**config.mk**
```make
export PLATFORM = ihp-sg13g2
export DESIGN_NAME = serial_word_receiver
export DESIGN_NICKNAME = d
export VERILOG_FILES = /design/src/rtl/serial_link_pkg.sv /design/src/rtl/word_hold_reg.sv /design/src/rtl/serial_word_receiver.sv
export SDC_FILE = /design/constraint.sdc
export NUM_CORES = 1
export LEC_CHECK = 0
export BUFFER_PORTS_ARGS = -buffer_cell sg13g2_buf_4
export CAP_MARGIN = 20
export CORE_ASPECT_RATIO = 0.8
export CORE_MARGIN = 20
export CORE_UTILIZATION = 35
export CTS_CLUSTER_DIAMETER = 60
export DETAILED_ROUTE_END_ITERATION = 10
export SLEW_MARGIN = 10
export SYNTH_ARGS = -nofsm -noshare
export SYNTH_HDL_FRONTEND = slang
export SYNTH_SLANG_ARGS = --single-unit
```
**constraint.sdc**
```tcl
create_clock -name clk -period 2.4 [get_ports clk]
set_input_delay 0.36 -clock clk [delete_from_list [all_inputs] [get_ports clk]]
set_output_delay 0.36 -clock clk [all_outputs]
set_load 0.005 [all_outputs]
```
**src/rtl/serial_link_pkg.sv**
```systemverilog
// Shared definitions for the serial bit-stream link (receiver and serialiser sides).
package serial_link_pkg;

  typedef enum logic {
    ST_IDLE  = 1'b0,
    ST_SHIFT = 1'b1
  } state_t;

  function automatic int cnt_width(input int width);
    return (width > 1) ? $clog2(width) : 1;
  endfunction

endpackage

```
**src/rtl/word_hold_reg.sv**
```systemverilog
// 1-entry valid/ready holding register; a completed word arriving while full is dropped and flagged.
module word_hold_reg #(
  parameter int Width = 8
) (
  input  logic             clk,
  input  logic             rst_n,
  input  logic             i_load,
  input  logic [Width-1:0] i_word,
  input  logic             i_ready,
  output logic [Width-1:0] o_data,
  output logic             o_valid,
  output logic             o_overrun
);

  logic w_handshake;

  // Consumer handshake for the word currently held.
  always_comb begin
    w_handshake = o_valid && i_ready;
  end

  // Load / drain the held word and report dropped completions.
  always_ff @(posedge clk or negedge rst_n) begin
    if (!rst_n) begin
      o_data    <= {Width{1'b0}};
      o_valid   <= 1'b0;
      o_overrun <= 1'b0;
    end else begin
      o_overrun <= i_load && o_valid && !w_handshake;
      if (i_load && (!o_valid || w_handshake)) begin
        o_data  <= i_word;
        o_valid <= 1'b1;
      end else if (w_handshake) begin
        o_valid <= 1'b0;
      end else begin
        o_valid <= o_valid;
      end
    end
  end

endmodule

```
**src/rtl/serial_word_receiver.sv**
```systemverilog
// Reassembles Width-bit words from a strobed serial bit stream and hands them to a
// valid/ready consumer through a 1-entry holding register.
module serial_word_receiver
  import serial_link_pkg::*;
#(
  parameter int Width     = 8,
  parameter bit MSB_FIRST = 1'b1
) (
  input  logic             clk,
  input  logic             rst_n,
  input  logic             ser_valid,
  input  logic             ser_data,
  input  logic             ser_start,
  output logic [Width-1:0] data_out,
  output logic             data_valid,
  input  logic             data_ready,
  output logic             overrun,
  output logic             frame_err
);

  localparam int            CW   = cnt_width(Width);
  localparam logic [CW-1:0] LAST = CW'(Width - 1);

  state_t           r_state;
  logic [CW-1:0]    r_count;
  logic [Width-1:0] r_shift;
  logic             r_frame_err;

  logic             w_take;
  logic             w_restart;
  logic             w_done;
  logic [CW-1:0]    w_idx;
  logic [Width-1:0] w_next;

  // A start strobe always begins a fresh word at bit index 0, whatever the current state.
  always_comb begin
    w_restart = ser_valid && ser_start;
    w_take    = ser_valid && (ser_start || (r_state == ST_SHIFT));
    w_idx     = w_restart ? {CW{1'b0}} : r_count;
    w_done    = w_take && (w_idx == LAST);
    w_next    = r_shift;
    if (w_restart) begin
      w_next = {Width{1'b0}};
      if (MSB_FIRST) begin
        w_next[0] = ser_data;
      end else begin
        w_next[Width-1] = ser_data;
      end
    end else if (MSB_FIRST) begin
      w_next    = r_shift << 1'b1;
      w_next[0] = ser_data;
    end else begin
      w_next          = r_shift >> 1'b1;
      w_next[Width-1] = ser_data;
    end
  end

  // Frame FSM, bit counter and shift register.
  always_ff @(posedge clk or negedge rst_n) begin
    if (!rst_n) begin
      r_state     <= ST_IDLE;
      r_count     <= {CW{1'b0}};
      r_shift     <= {Width{1'b0}};
      r_frame_err <= 1'b0;
    end else begin
      r_frame_err <= w_restart && (r_state == ST_SHIFT);
      case (r_state)
        ST_IDLE, ST_SHIFT: begin
          if (w_take) begin
            r_shift <= w_next;
            if (w_done) begin
              r_state <= ST_IDLE;
              r_count <= {CW{1'b0}};
            end else begin
              r_state <= ST_SHIFT;
              r_count <= w_idx + CW'(1);
            end
          end else begin
            r_state <= r_state;
          end
        end
        default: begin
          r_state <= ST_IDLE;
          r_count <= {CW{1'b0}};
        end
      endcase
    end
  end

  word_hold_reg #(
    .Width(Width)
  ) u_hold (
    .clk      (clk),
    .rst_n    (rst_n),
    .i_load   (w_done),
    .i_word   (w_next),
    .i_ready  (data_ready),
    .o_data   (data_out),
    .o_valid  (data_valid),
    .o_overrun(overrun)
  );

  assign frame_err = r_frame_err;

endmodule
```
==> summary.md, run 1 <==
| Metric | Value |
|---|---|
| Largest net degree at the start of global routing | `9` |
| Setup Crit Path Kind | `flip-flop to flip-flop` |
| CP startpoint kind | `flip-flop` |
| Cts hold-fix bufs | `0` |
| WHS | `around 300 ps` |
| Vias | `roughly 630` |
| Die area | `approximately 0.012 mm^2` |
| Commonest cells post-synth | `dfrbpq_1, o21ai_1, and2_1, mux2_1, nand2_1` |
| Initial antenna violation count | `0` |
| Antenna violation net count after detailed routing | `0` |
| Cts bufs inserted | `5` |
| CTS resizes | `0` |
| Final min period | `~1100 ps` |
| Gr usage total | `0.0313` |
| Static leakage | `around 160 nW` |
| FF+latch count, synth | `22` |
| Vias per cell | `approximately 6` |
| # rows | `15` |
| Max Buffers Root-to-Sink | `2` |
| Max-Cap Viols | `0` |
| Clk root buf | `buf_4` |
| CP Cell Sequence | `nand3b_1 > nor3_2 > mux2_1` |
| Worst r2r src | `r_state` |
| Vias in the first global route | `roughly 660` |
| Fin cells | `108` |
| Main synth FF type | `dfrbpq_1` |
| Achievable frequency | `just over 900 MHz` |
| Initial Utilization | `0.386` |
| CP endpoint kind | `flip-flop` |
| Clock Skews | `1.12 ps` |
| Pre-antenna DRT Iters | `4` |
| Syn-to-layout area delta | `18.5%` |
| Pins Over Slew Limit | `0` |
| Maximum VDD drop | `around 1.7 mV` |
| Pins over their fanout limit | `0` |
| Netlist Area Pre-Place | `around 0.0017 mm^2` |
| Final worst slack | `between 1000 and 1500 ps` |
| Fraction of layout cells with a size suffix above 1 | `0.204` |
| # IOs | `17` |
| WL per Instance | `about 24 um` |
| Critical Path RT | `2470 ps` |
| Crit-path max FO | `8` |
| Hold WC Path Type | `flip-flop to flip-flop` |
| Top cells by area, synth | `dfrbpq_1, mux2_1, o21ai_1, and2_1, nand2_1` |
| RSZ-0062 raised after global routing | `false` |
| R2r setup slk | `about 1300 ps` |
| Dpl cells | `101` |
| Slowest stage delay, CP | `340 ps` |
| CP arrival | `between 1000 and 1500 ps` |
| Syn Area/Cell | `slightly above 20 um^2` |
| Reg clk slew, reported paths | `approximately 40 ps` |
| Status | `complete, no violations` |
| Die Y | `roughly 100 um` |
| H-tree depth | `2` |
| Final period utilization | `0.455` |
| Slew margin rel. | `0.820` |
| Wire length of the first global-routing pass | `approximately 4.1 mm` |
| TritonCTS clock tree | `built` |
| Initial DRC count | `47` |
| Pwr Total | `0.755 mW` |
| Finish-stage setup viols | `0` |
| Fill count | `roughly 270` |
| Ys Warns | `1` |
| Pre-CTS setup slack | `between 1000 and 1500 ps` |
| Core area | `between 0.004 and 0.005 mm^2` |
| Nets | `around 110` |
| Post-CTS Setup Bufs | `0` |
| N_taps | `0` |
| Setup crit start | `r_state` |
| Slowest CP cell | `nor3_2` |
| CTS Sinks | `22` |
| Cell taking the most area after synthesis | `dfrbpq_1` |
| Least-Margin Pin Slew | `~450 ps` |
| Seq/Total Area, Yosys | `0.633` |
| Half-perimeter wire length after placement | `1.94 mm` |
| Residual DRC count | `0` |
| Hold path start | `r_shift[6]` |
| Syn_nets | `90` |
| Port buffer count | `16` |
| Final hold violations | `0` |
| GP Congestion | `a little under 0.5` |
| Most numerous cell in the Yosys netlist | `dfrbpq_1` |
| Setup TNS | `0 ps` |
| Post-Route WL | `about 2.6 mm` |
| Yosys top cell area share | `0.633` |
| Die Width | `roughly 120 um` |
| Mapped Cells | `84` |
| Pwr/cell area | `roughly 370 mW/mm^2` |
| Antenna Cells | `0` |
| Skew-Pair Late Insertion Delay | `approximately 180 ps` |
| Congestion Overflow GR | `0` |
| Yosys cell types | `20` |
-- per-layer routing --
metal / GRT usage / up-vias / part of all wire / routed length (um)
Metal5: 0 / - / 0 / 0
Metal4: 0 / 0 / 0.012 / 32
Metal3: 0.0500 / 10 / 0.44 / 1140
Metal1: - / 339 / - / -
Metal2: 0.0785 / 283 / 0.55 / 1430
-- cell type report --
type                       instances  area [um^2]  share of cell area
clock buffer                       5         72.6              0.0360
clock inverter                     2         10.9             0.00540
inverter                           8         43.5              0.0216
multi-input combinational         52          559               0.277
sequential                        22         1080               0.534
timing repair buffer              19          254               0.126
-- power breakdown --
group | total [mW] | switching [mW] | internal (mW)
logic | 0.0572 | 0.0239 | 0.0333
registers | 0.544 | 0.0145 | 0.529
clock network | 0.154 | 0.0743 | 0.0791
total | 0.755 | 0.113 | 0.642
-- cell usage in the layout, fill, tap and decap left out, drive strengths merged, types with 2 or more instances in the layout --
cell    instances
nand2b          3
nor3            2
o21ai          10
and2            9
buf            24
mux2            9
and3            2
nand2           9
inv            10
dfrbpq         22
-- final timing paths --
kind,endpoint,cells past startpoint
max,u_hold.o_data[1],3
min,r_shift[6],2
max reg2reg,u_hold.o_data[1],3
min reg2reg,r_shift[6],2
max in group asynchronous,frame_err,2
min in group asynchronous,r_shift[3],1
-- critical path: cells and delay by family (launching register included) --
kind | cells | cell delay [ps]
muxes | 1 | 230
and+or+nand+nor | 2 | 490
DFF | 1 | 250
-- state kept, by name, summed over array words and instances (netlist names) --
name,cells
frame_err,1
u_hold.o_valid,1
u_hold.o_overrun,1
u_hold.o_data,8
r_shift,7
r_state,1
r_count,3
-- metrics by stage --
step	util	area (um^2)
3_3_place_gp	0.439	1930
6_report	0.458	2020
5_1_grt	0.458	2020
3_5_place_dp	0.439	1930
4_1_cts	0.458	2020
2_1_floorplan	-	1700
-- cell families after synthesis --
logic type	count (synthesis)	synth area share
buffers and inverters	10	0.0384
AND/OR/NAND/NOR	31	0.166
flip-flops	22	0.633
AO/OA/AOI/OAI	12	0.0661
multiplexers	9	0.0959
No activity file was read; power rests on OpenSTA's default activity.
==> run 2, diff against run 1 <==
clock period = 1.03 ns   (was 2.4 ns; I/O delays follow)
==> run 2 against run 1 <==
  * Worst hold slack lost 150 ps
  * Sequential power up 130%
  * Combinational power increased by 130%
  * Total power increased by 130%
  * Highest routed layer unchanged
  * Largest cell class unchanged
==> summary.md, run 2 (same netlist as run 1, synthesis figures left out) <==
| Metric | Value |
|---|---|
| Congestion Overflow GR | `0 (unchanged)` |
| Die area | `0.0121 mm^2 (unchanged)` |
| Final hold violations | `0 (unchanged)` |
| R2r setup slk | `80 ps (was 1310 ps)` |
| Antenna violation net count after detailed routing | `0 (unchanged)` |
| Pwr Total | `1.77 mW (was 0.755 mW)` |
| Gr usage total | `0.0326 (was 0.0313)` |
| Max reg flops | `8 (unchanged)` |
| Reg clk slew, reported paths | `40 ps (about the same)` |
| Core area | `0.00441 mm^2 (unchanged)` |
| Pwr/cell area | `868 mW/mm^2 (was 374 mW/mm^2)` |
| Half-perimeter wire length after placement | `1.93 mm (was 1.94 mm)` |
| Fin cells | `110 (was 108)` |
| Die Y | `102 um (unchanged)` |
| Final Util | `0.463 (was 0.458)` |
| # rows | `15 (unchanged)` |
| CTS Sinks | `22 (unchanged)` |
| # IOs | `17 (unchanged)` |
| Cts hold-fix bufs | `0 (unchanged)` |
| Clk root buf | `buf_4 (unchanged)` |
| RSZ-0062 raised after global routing | `false (unchanged)` |
| GP Congestion | `0.484 (was 0.483)` |
| Final Cell Area | `0.00204 mm^2 (was 0.00202 mm^2)` |
| R2R cell count | `4 (was 3)` |
| Vias | `612 (was 632)` |
| Initial Utilization | `0.386 (unchanged)` |
| Hold WC Path Type | `input port to flip-flop (was flip-flop to flip-flop)` |
| Hold path start | `ser_valid (was r_shift[6])` |
| Die Width | `118 um (unchanged)` |
| Maximum VDD drop | `3.08 mV (was 1.67 mV)` |
| Critical Path RT | `1100 ps (was 2470 ps)` |
| Post-Route WL | `2.51 mm (was 2.60 mm)` |
| Vias per cell | `5.56 (was 5.85)` |
| Biggest registers after layout | `u_hold.o_data (8), r_shift (7), r_count (3) (unchanged)` |
| Worst Hold Endpoint | `frame_err (was r_shift[6])` |
| Syn-to-layout area delta | `19.9% (was 18.5%)` |
| Max Buffers Root-to-Sink | `2 (unchanged)` |
| Final period utilization | `0.922 (was 0.455)` |
| Pins over their fanout limit | `0 (unchanged)` |
| Fill count | `255 (was 266)` |
| CP startpoint kind | `flip-flop (unchanged)` |
| Slew margin rel. | `0.908 (was 0.820)` |
| CP arrival | `1020 ps (was 1160 ps)` |
| Register name with the most flops | `u_hold.o_data (unchanged)` |
| Wire length of the first global-routing pass | `4.16 mm (was 4.11 mm)` |
| Setup TNS | `0 ps (unchanged)` |
| Nets | `116 (was 114)` |
| Dpl cells | `103 (was 101)` |
| Hold Path Stages | `2 (unchanged)` |
| CTS resizes | `0 (unchanged)` |
| Vias in the first global route | `671 (was 656)` |
| Largest net degree at the start of global routing | `9 (unchanged)` |
| WL per Instance | `22.8 um (was 24.0 um)` |
| Skew-Pair Late Insertion Delay | `190 ps (was 180 ps)` |
| Residual DRC count | `0 (unchanged)` |
| Max-Cap Viols | `0 (unchanged)` |
| TritonCTS clock tree | `built (unchanged)` |
| Port buffer count | `16 (unchanged)` |
| Initial DRC count | `42 (was 47)` |
| Clock Skews | `3.56 ps (was 1.12 ps)` |
| N_taps | `0 (unchanged)` |
| Commonest cells after routing, fill and taps aside | `buf_4, dfrbpq_1, o21ai_1, inv_1 (was dfrbpq_1, buf_4, o21ai_1, inv_1)` |
| Cts bufs inserted | `5 (unchanged)` |
| Post-CTS Setup Bufs | `0 (unchanged)` |
| Static leakage | `160 nW (about the same)` |
| Crit-path max FO | `8 (unchanged)` |
| Least-Margin Pin Slew | `230 ps (was 451 ps)` |
| CP endpoint kind | `flip-flop (unchanged)` |
| Reg-to-reg endpoint | `u_hold.o_data[0] (was u_hold.o_data[1])` |
| Finish-stage setup viols | `0 (unchanged)` |
| Status | `complete, no violations (unchanged)` |
| H-tree depth | `2 (unchanged)` |
| Pins Over Slew Limit | `0 (unchanged)` |
| Setup Crit Path Kind | `flip-flop to flip-flop (unchanged)` |
| Pre-antenna DRT Iters | `2 (was 4)` |
| Initial antenna violation count | `0 (unchanged)` |
| Worst r2r src | `r_state (unchanged)` |
| Achievable frequency | `1050 MHz (was 915 MHz)` |
| Post-DP Area | `0.00196 mm^2 (was 0.00193 mm^2)` |
| Antenna Cells | `0 (unchanged)` |
| Fraction of layout cells with a size suffix above 1 | `0.218 (was 0.204)` |
| Final min period | `950 ps (was 1090 ps)` |
## run 2: worst max-delay path by stage
stage | from | end | slack (ps) | depth (start not counted)
5_1_grt | r_state | u_hold.o_data[0] | 1 | 4
4_1_cts | r_state | u_hold.o_data[0] | 70 | 4
2_1_floorplan | r_state | u_hold.o_data[0] | 30 | 4
6_report | r_state | u_hold.o_data[0] | 80 | 4
3_3_place_gp | ser_start | u_hold.o_data[1] | 130 | 5
3_5_place_dp | r_state | u_hold.o_data[3] | 80 | 4
## run 2: critical path: stages, from the launching register on
cell,delay (ps)
dfrbpq_1,240
nand3b_1,160
nor3_2,120
buf_4,140
mux2_1,170
## run 2: area by class of cell
cell class | count | area (um^2) | area share
multi-input combinational | 52 | 559 | 0.274
timing repair buffer | 21 | 278 | 0.136
clock buffer | 5 | 72.6 | 0.0356
inverter | 8 | 43.5 | 0.0213
clock inverter | 2 | 10.9 | 0.00533
sequential | 22 | 1080 | 0.528
## run 2: power by group
group | switching, mW | internal, mW
clock network | 0.188 | 0.185
logic | 0.0545 | 0.0792
registers | 0.0313 | 1.23
total | 0.274 | 1.50
## run 2: per-layer routing
layer   vias up  track usage  wire (um)  share of wire
Metal3        2       0.0562       1120           0.44
Metal4        0            0          6         0.0024
Metal2      264       0.0766       1390           0.55
Metal1      346            -          -              -
Metal5        -            0          0              0
## run 2: metrics by stage
step / setup slack [ps] / hold slack (ps)
finish: 79.9 / 142
global route: 0.994 / 127
CTS: 66.3 / 137
detailed placement: 78.9 / 284
global placement: 125 / 274
floorplan: 31.4 / 250
==> run 3, diff against run 2 <==
CTS_BUF_LIST = sg13g2_buf_16   (was default)
clock period = 0.8 ns   (was 1.03 ns; I/O delays follow)
==> run 3 against run 2 <==
  * Maximum frequency increased by 12%
  * Clock-buffer cell count unchanged
  * Worst setup slack got worse by 130 ps
  * Total power rose by 76%
  * Wire length rose by 7.4%
  * Utilization grew 7.8 points
  * Critical path type unchanged
  * The run now ends with negative setup slack unresolved
==> summary.md, run 3 (same netlist as run 1, synthesis figures left out) <==
| Metric | Value |
|---|---|
| Post-DP Area | `0.00209 mm^2 (was 0.00196 mm^2)` |
| Reg clk slew, reported paths | `20 ps (was 40 ps)` |
| Vias in the first global route | `714 (was 671)` |
| Pwr/cell area | `1300 mW/mm^2 (was 868 mW/mm^2)` |
| Wire length of the first global-routing pass | `4.38 mm (was 4.16 mm)` |
| Nets | `130 (was 116)` |
| Fraction of layout cells with a size suffix above 1 | `0.272 (was 0.218)` |
| Largest net degree at the start of global routing | `9 (unchanged)` |
| # rows | `15 (unchanged)` |
| TritonCTS clock tree | `built (unchanged)` |
| Critical Path RT | `810 ps (was 1100 ps)` |
| Final hold violations | `0 (unchanged)` |
| Initial DRC count | `38 (was 42)` |
| # IOs | `17 (unchanged)` |
| Congestion Overflow GR | `0 (unchanged)` |
| Final period utilization | `1.06 (was 0.922)` |
| CP startpoint kind | `flip-flop (unchanged)` |
| Final Cell Area | `0.00239 mm^2 (was 0.00204 mm^2)` |
| Gr usage total | `0.0341 (was 0.0326)` |
| Skew-Pair Late Insertion Delay | `130 ps (was 190 ps)` |
| Vias | `673 (was 612)` |
| GP Congestion | `0.483 (was 0.484)` |
| Pre-antenna DRT Iters | `4 (was 2)` |
| Register area | `0.00108 mm^2 (about the same)` |
| Slew margin rel. | `0.952 (was 0.908)` |
| Residual DRC count | `0 (unchanged)` |
| CP endpoint kind | `flip-flop (unchanged)` |
| Max reg flops | `8 (unchanged)` |
| Die Width | `118 um (unchanged)` |
| Initial Utilization | `0.386 (unchanged)` |
| WL per Instance | `21.5 um (was 22.8 um)` |
| Status | `finished with violations (was complete, no violations)` |
| Area of the multi-input gates | `570 um^2 (was 559 um^2)` |
| Achievable frequency | `1180 MHz (was 1050 MHz)` |
| Clk root buf | `buf_16 (was buf_4)` |
| Die area | `0.0121 mm^2 (unchanged)` |
| Cts bufs inserted | `5 (unchanged)` |
| Pre-CTS setup slack | `-57.2 ps (was 78.9 ps)` |
| Setup Crit Path Kind | `flip-flop to flip-flop (unchanged)` |
| Biggest registers after layout | `u_hold.o_data (8), r_shift (7), r_count (3) (unchanged)` |
| Core area | `0.00441 mm^2 (unchanged)` |
| Max Buffers Root-to-Sink | `2 (unchanged)` |
| Commonest cells after routing, fill and taps aside | `dfrbpq_1, buf_4, inv_1, buf_1, o21ai_1 (was buf_4, dfrbpq_1, o21ai_1, inv_1)` |
| Vias per cell | `5.38 (was 5.56)` |
| Syn-to-layout area delta | `40.2% (was 19.9%)` |
| Max-Cap Viols | `0 (unchanged)` |
| Fill count | `250 (was 255)` |
| Static leakage | `145 nW (was 160 nW)` |
| Crit-path max FO | `8 (unchanged)` |
| Die Y | `102 um (unchanged)` |
| Most common cell after layout, fill and taps aside | `dfrbpq_1` |
| Final worst slack | `-49.0 ps (was 79.9 ps)` |
| RSZ-0062 raised after global routing | `true (was false)` |
| WHS | `183 ps (was 142 ps)` |
| Initial antenna violation count | `0 (unchanged)` |
| H-tree depth | `2 (unchanged)` |
| CTS Sinks | `22 (unchanged)` |
| Failing checks | `negative setup slack` |
| Maximum VDD drop | `6.23 mV (was 3.08 mV)` |
| Final min period | `849 ps (was 950 ps)` |
| Clock Skews | `1.87 ps (was 3.56 ps)` |
| Register name with the most flops | `u_hold.o_data (unchanged)` |
| Finish-stage setup viols | `11 (was 0)` |
| Hold WC Path Type | `input port to flip-flop (unchanged)` |
| Antenna Cells | `0 (unchanged)` |
| Half-perimeter wire length after placement | `2.09 mm (was 1.93 mm)` |
| Pins over their fanout limit | `0 (unchanged)` |
| Post-Route WL | `2.69 mm (was 2.51 mm)` |
| Antenna violation net count after detailed routing | `0 (unchanged)` |
| N_taps | `0 (unchanged)` |
| Pins Over Slew Limit | `0 (unchanged)` |
| CP arrival | `860 ps (was 1020 ps)` |
| Least-Margin Pin Slew | `121 ps (was 230 ps)` |
| Port buffer count | `16 (unchanged)` |
[run 3: metal layers]
| metal | wire (um) | vias to the layer above | GRT usage |
|---|---|---|---|
| Metal3 | 1210 | 11 | 0.0533 |
| Metal1 | - | 378 | - |
| Metal4 | 67 | 0 | 0 |
| Metal2 | 1410 | 284 | 0.0871 |
| Metal5 | 0 | - | 0 |
[run 3: final timing paths]
check / start / slack (ps) / to / depth (start not counted)
min in group asynchronous: rst_n / 200 / u_hold.o_data[4] / 1
max in group asynchronous: rst_n / 420 / r_shift[1] / 2
max reg2reg: r_state / -50 / u_hold.o_data[1] / 4
min reg2reg: r_shift[6] / 280 / r_shift[6] / 2
min: ser_data / 180 / u_hold.o_data[0] / 2
max: r_state / -50 / u_hold.o_data[1] / 4
[run 3: cell type report]
type / instances / area share
Sequential cell: 22 / 0.453
Clock buffer: 5 / 0.0951
Timing Repair Buffer: 35 / 0.188
Multi-Input combinational cell: 52 / 0.239
Clock inverter: 3 / 0.00684
Inverter: 8 / 0.0183
[run 3: where the power goes]
group	total (mW)	switching [mW]	internal, mW
combinational	0.233	0.0977	0.135
clock	1.25	0.328	0.920
sequential	1.63	0.0313	1.60
[run 3: critical path: stages (launching register included)]
cell and delay (ps):
dfrbpq_2 190, nand3b_1 130, nor3_2 140, buf_8 120, mux2_1 160
[run 3: metrics by stage]
stage | total power, mW | utilization | cells | TNS, ps
2_1_floorplan | 1.72 | - | 84 | -1300
3_3_place_gp | 1.85 | 0.474 | 116 | -257
3_5_place_dp | 1.86 | 0.474 | 116 | -562
4_1_cts | 3.13 | 0.533 | 126 | -408
5_1_grt | 3.20 | 0.541 | 125 | -1450
6_report | 3.11 | 0.541 | 125 | -396
[run 3: what timing repair did]
action | 4_1_cts | 5_1_grt
resized for setup | 1 | 7
hold endpoints to repair | 0 | 0
endpoints found under the setup margin | 12 | 20
hold buffers | 0 | 0
pin swaps | 3 | 6
setup buffers | 2 | 1
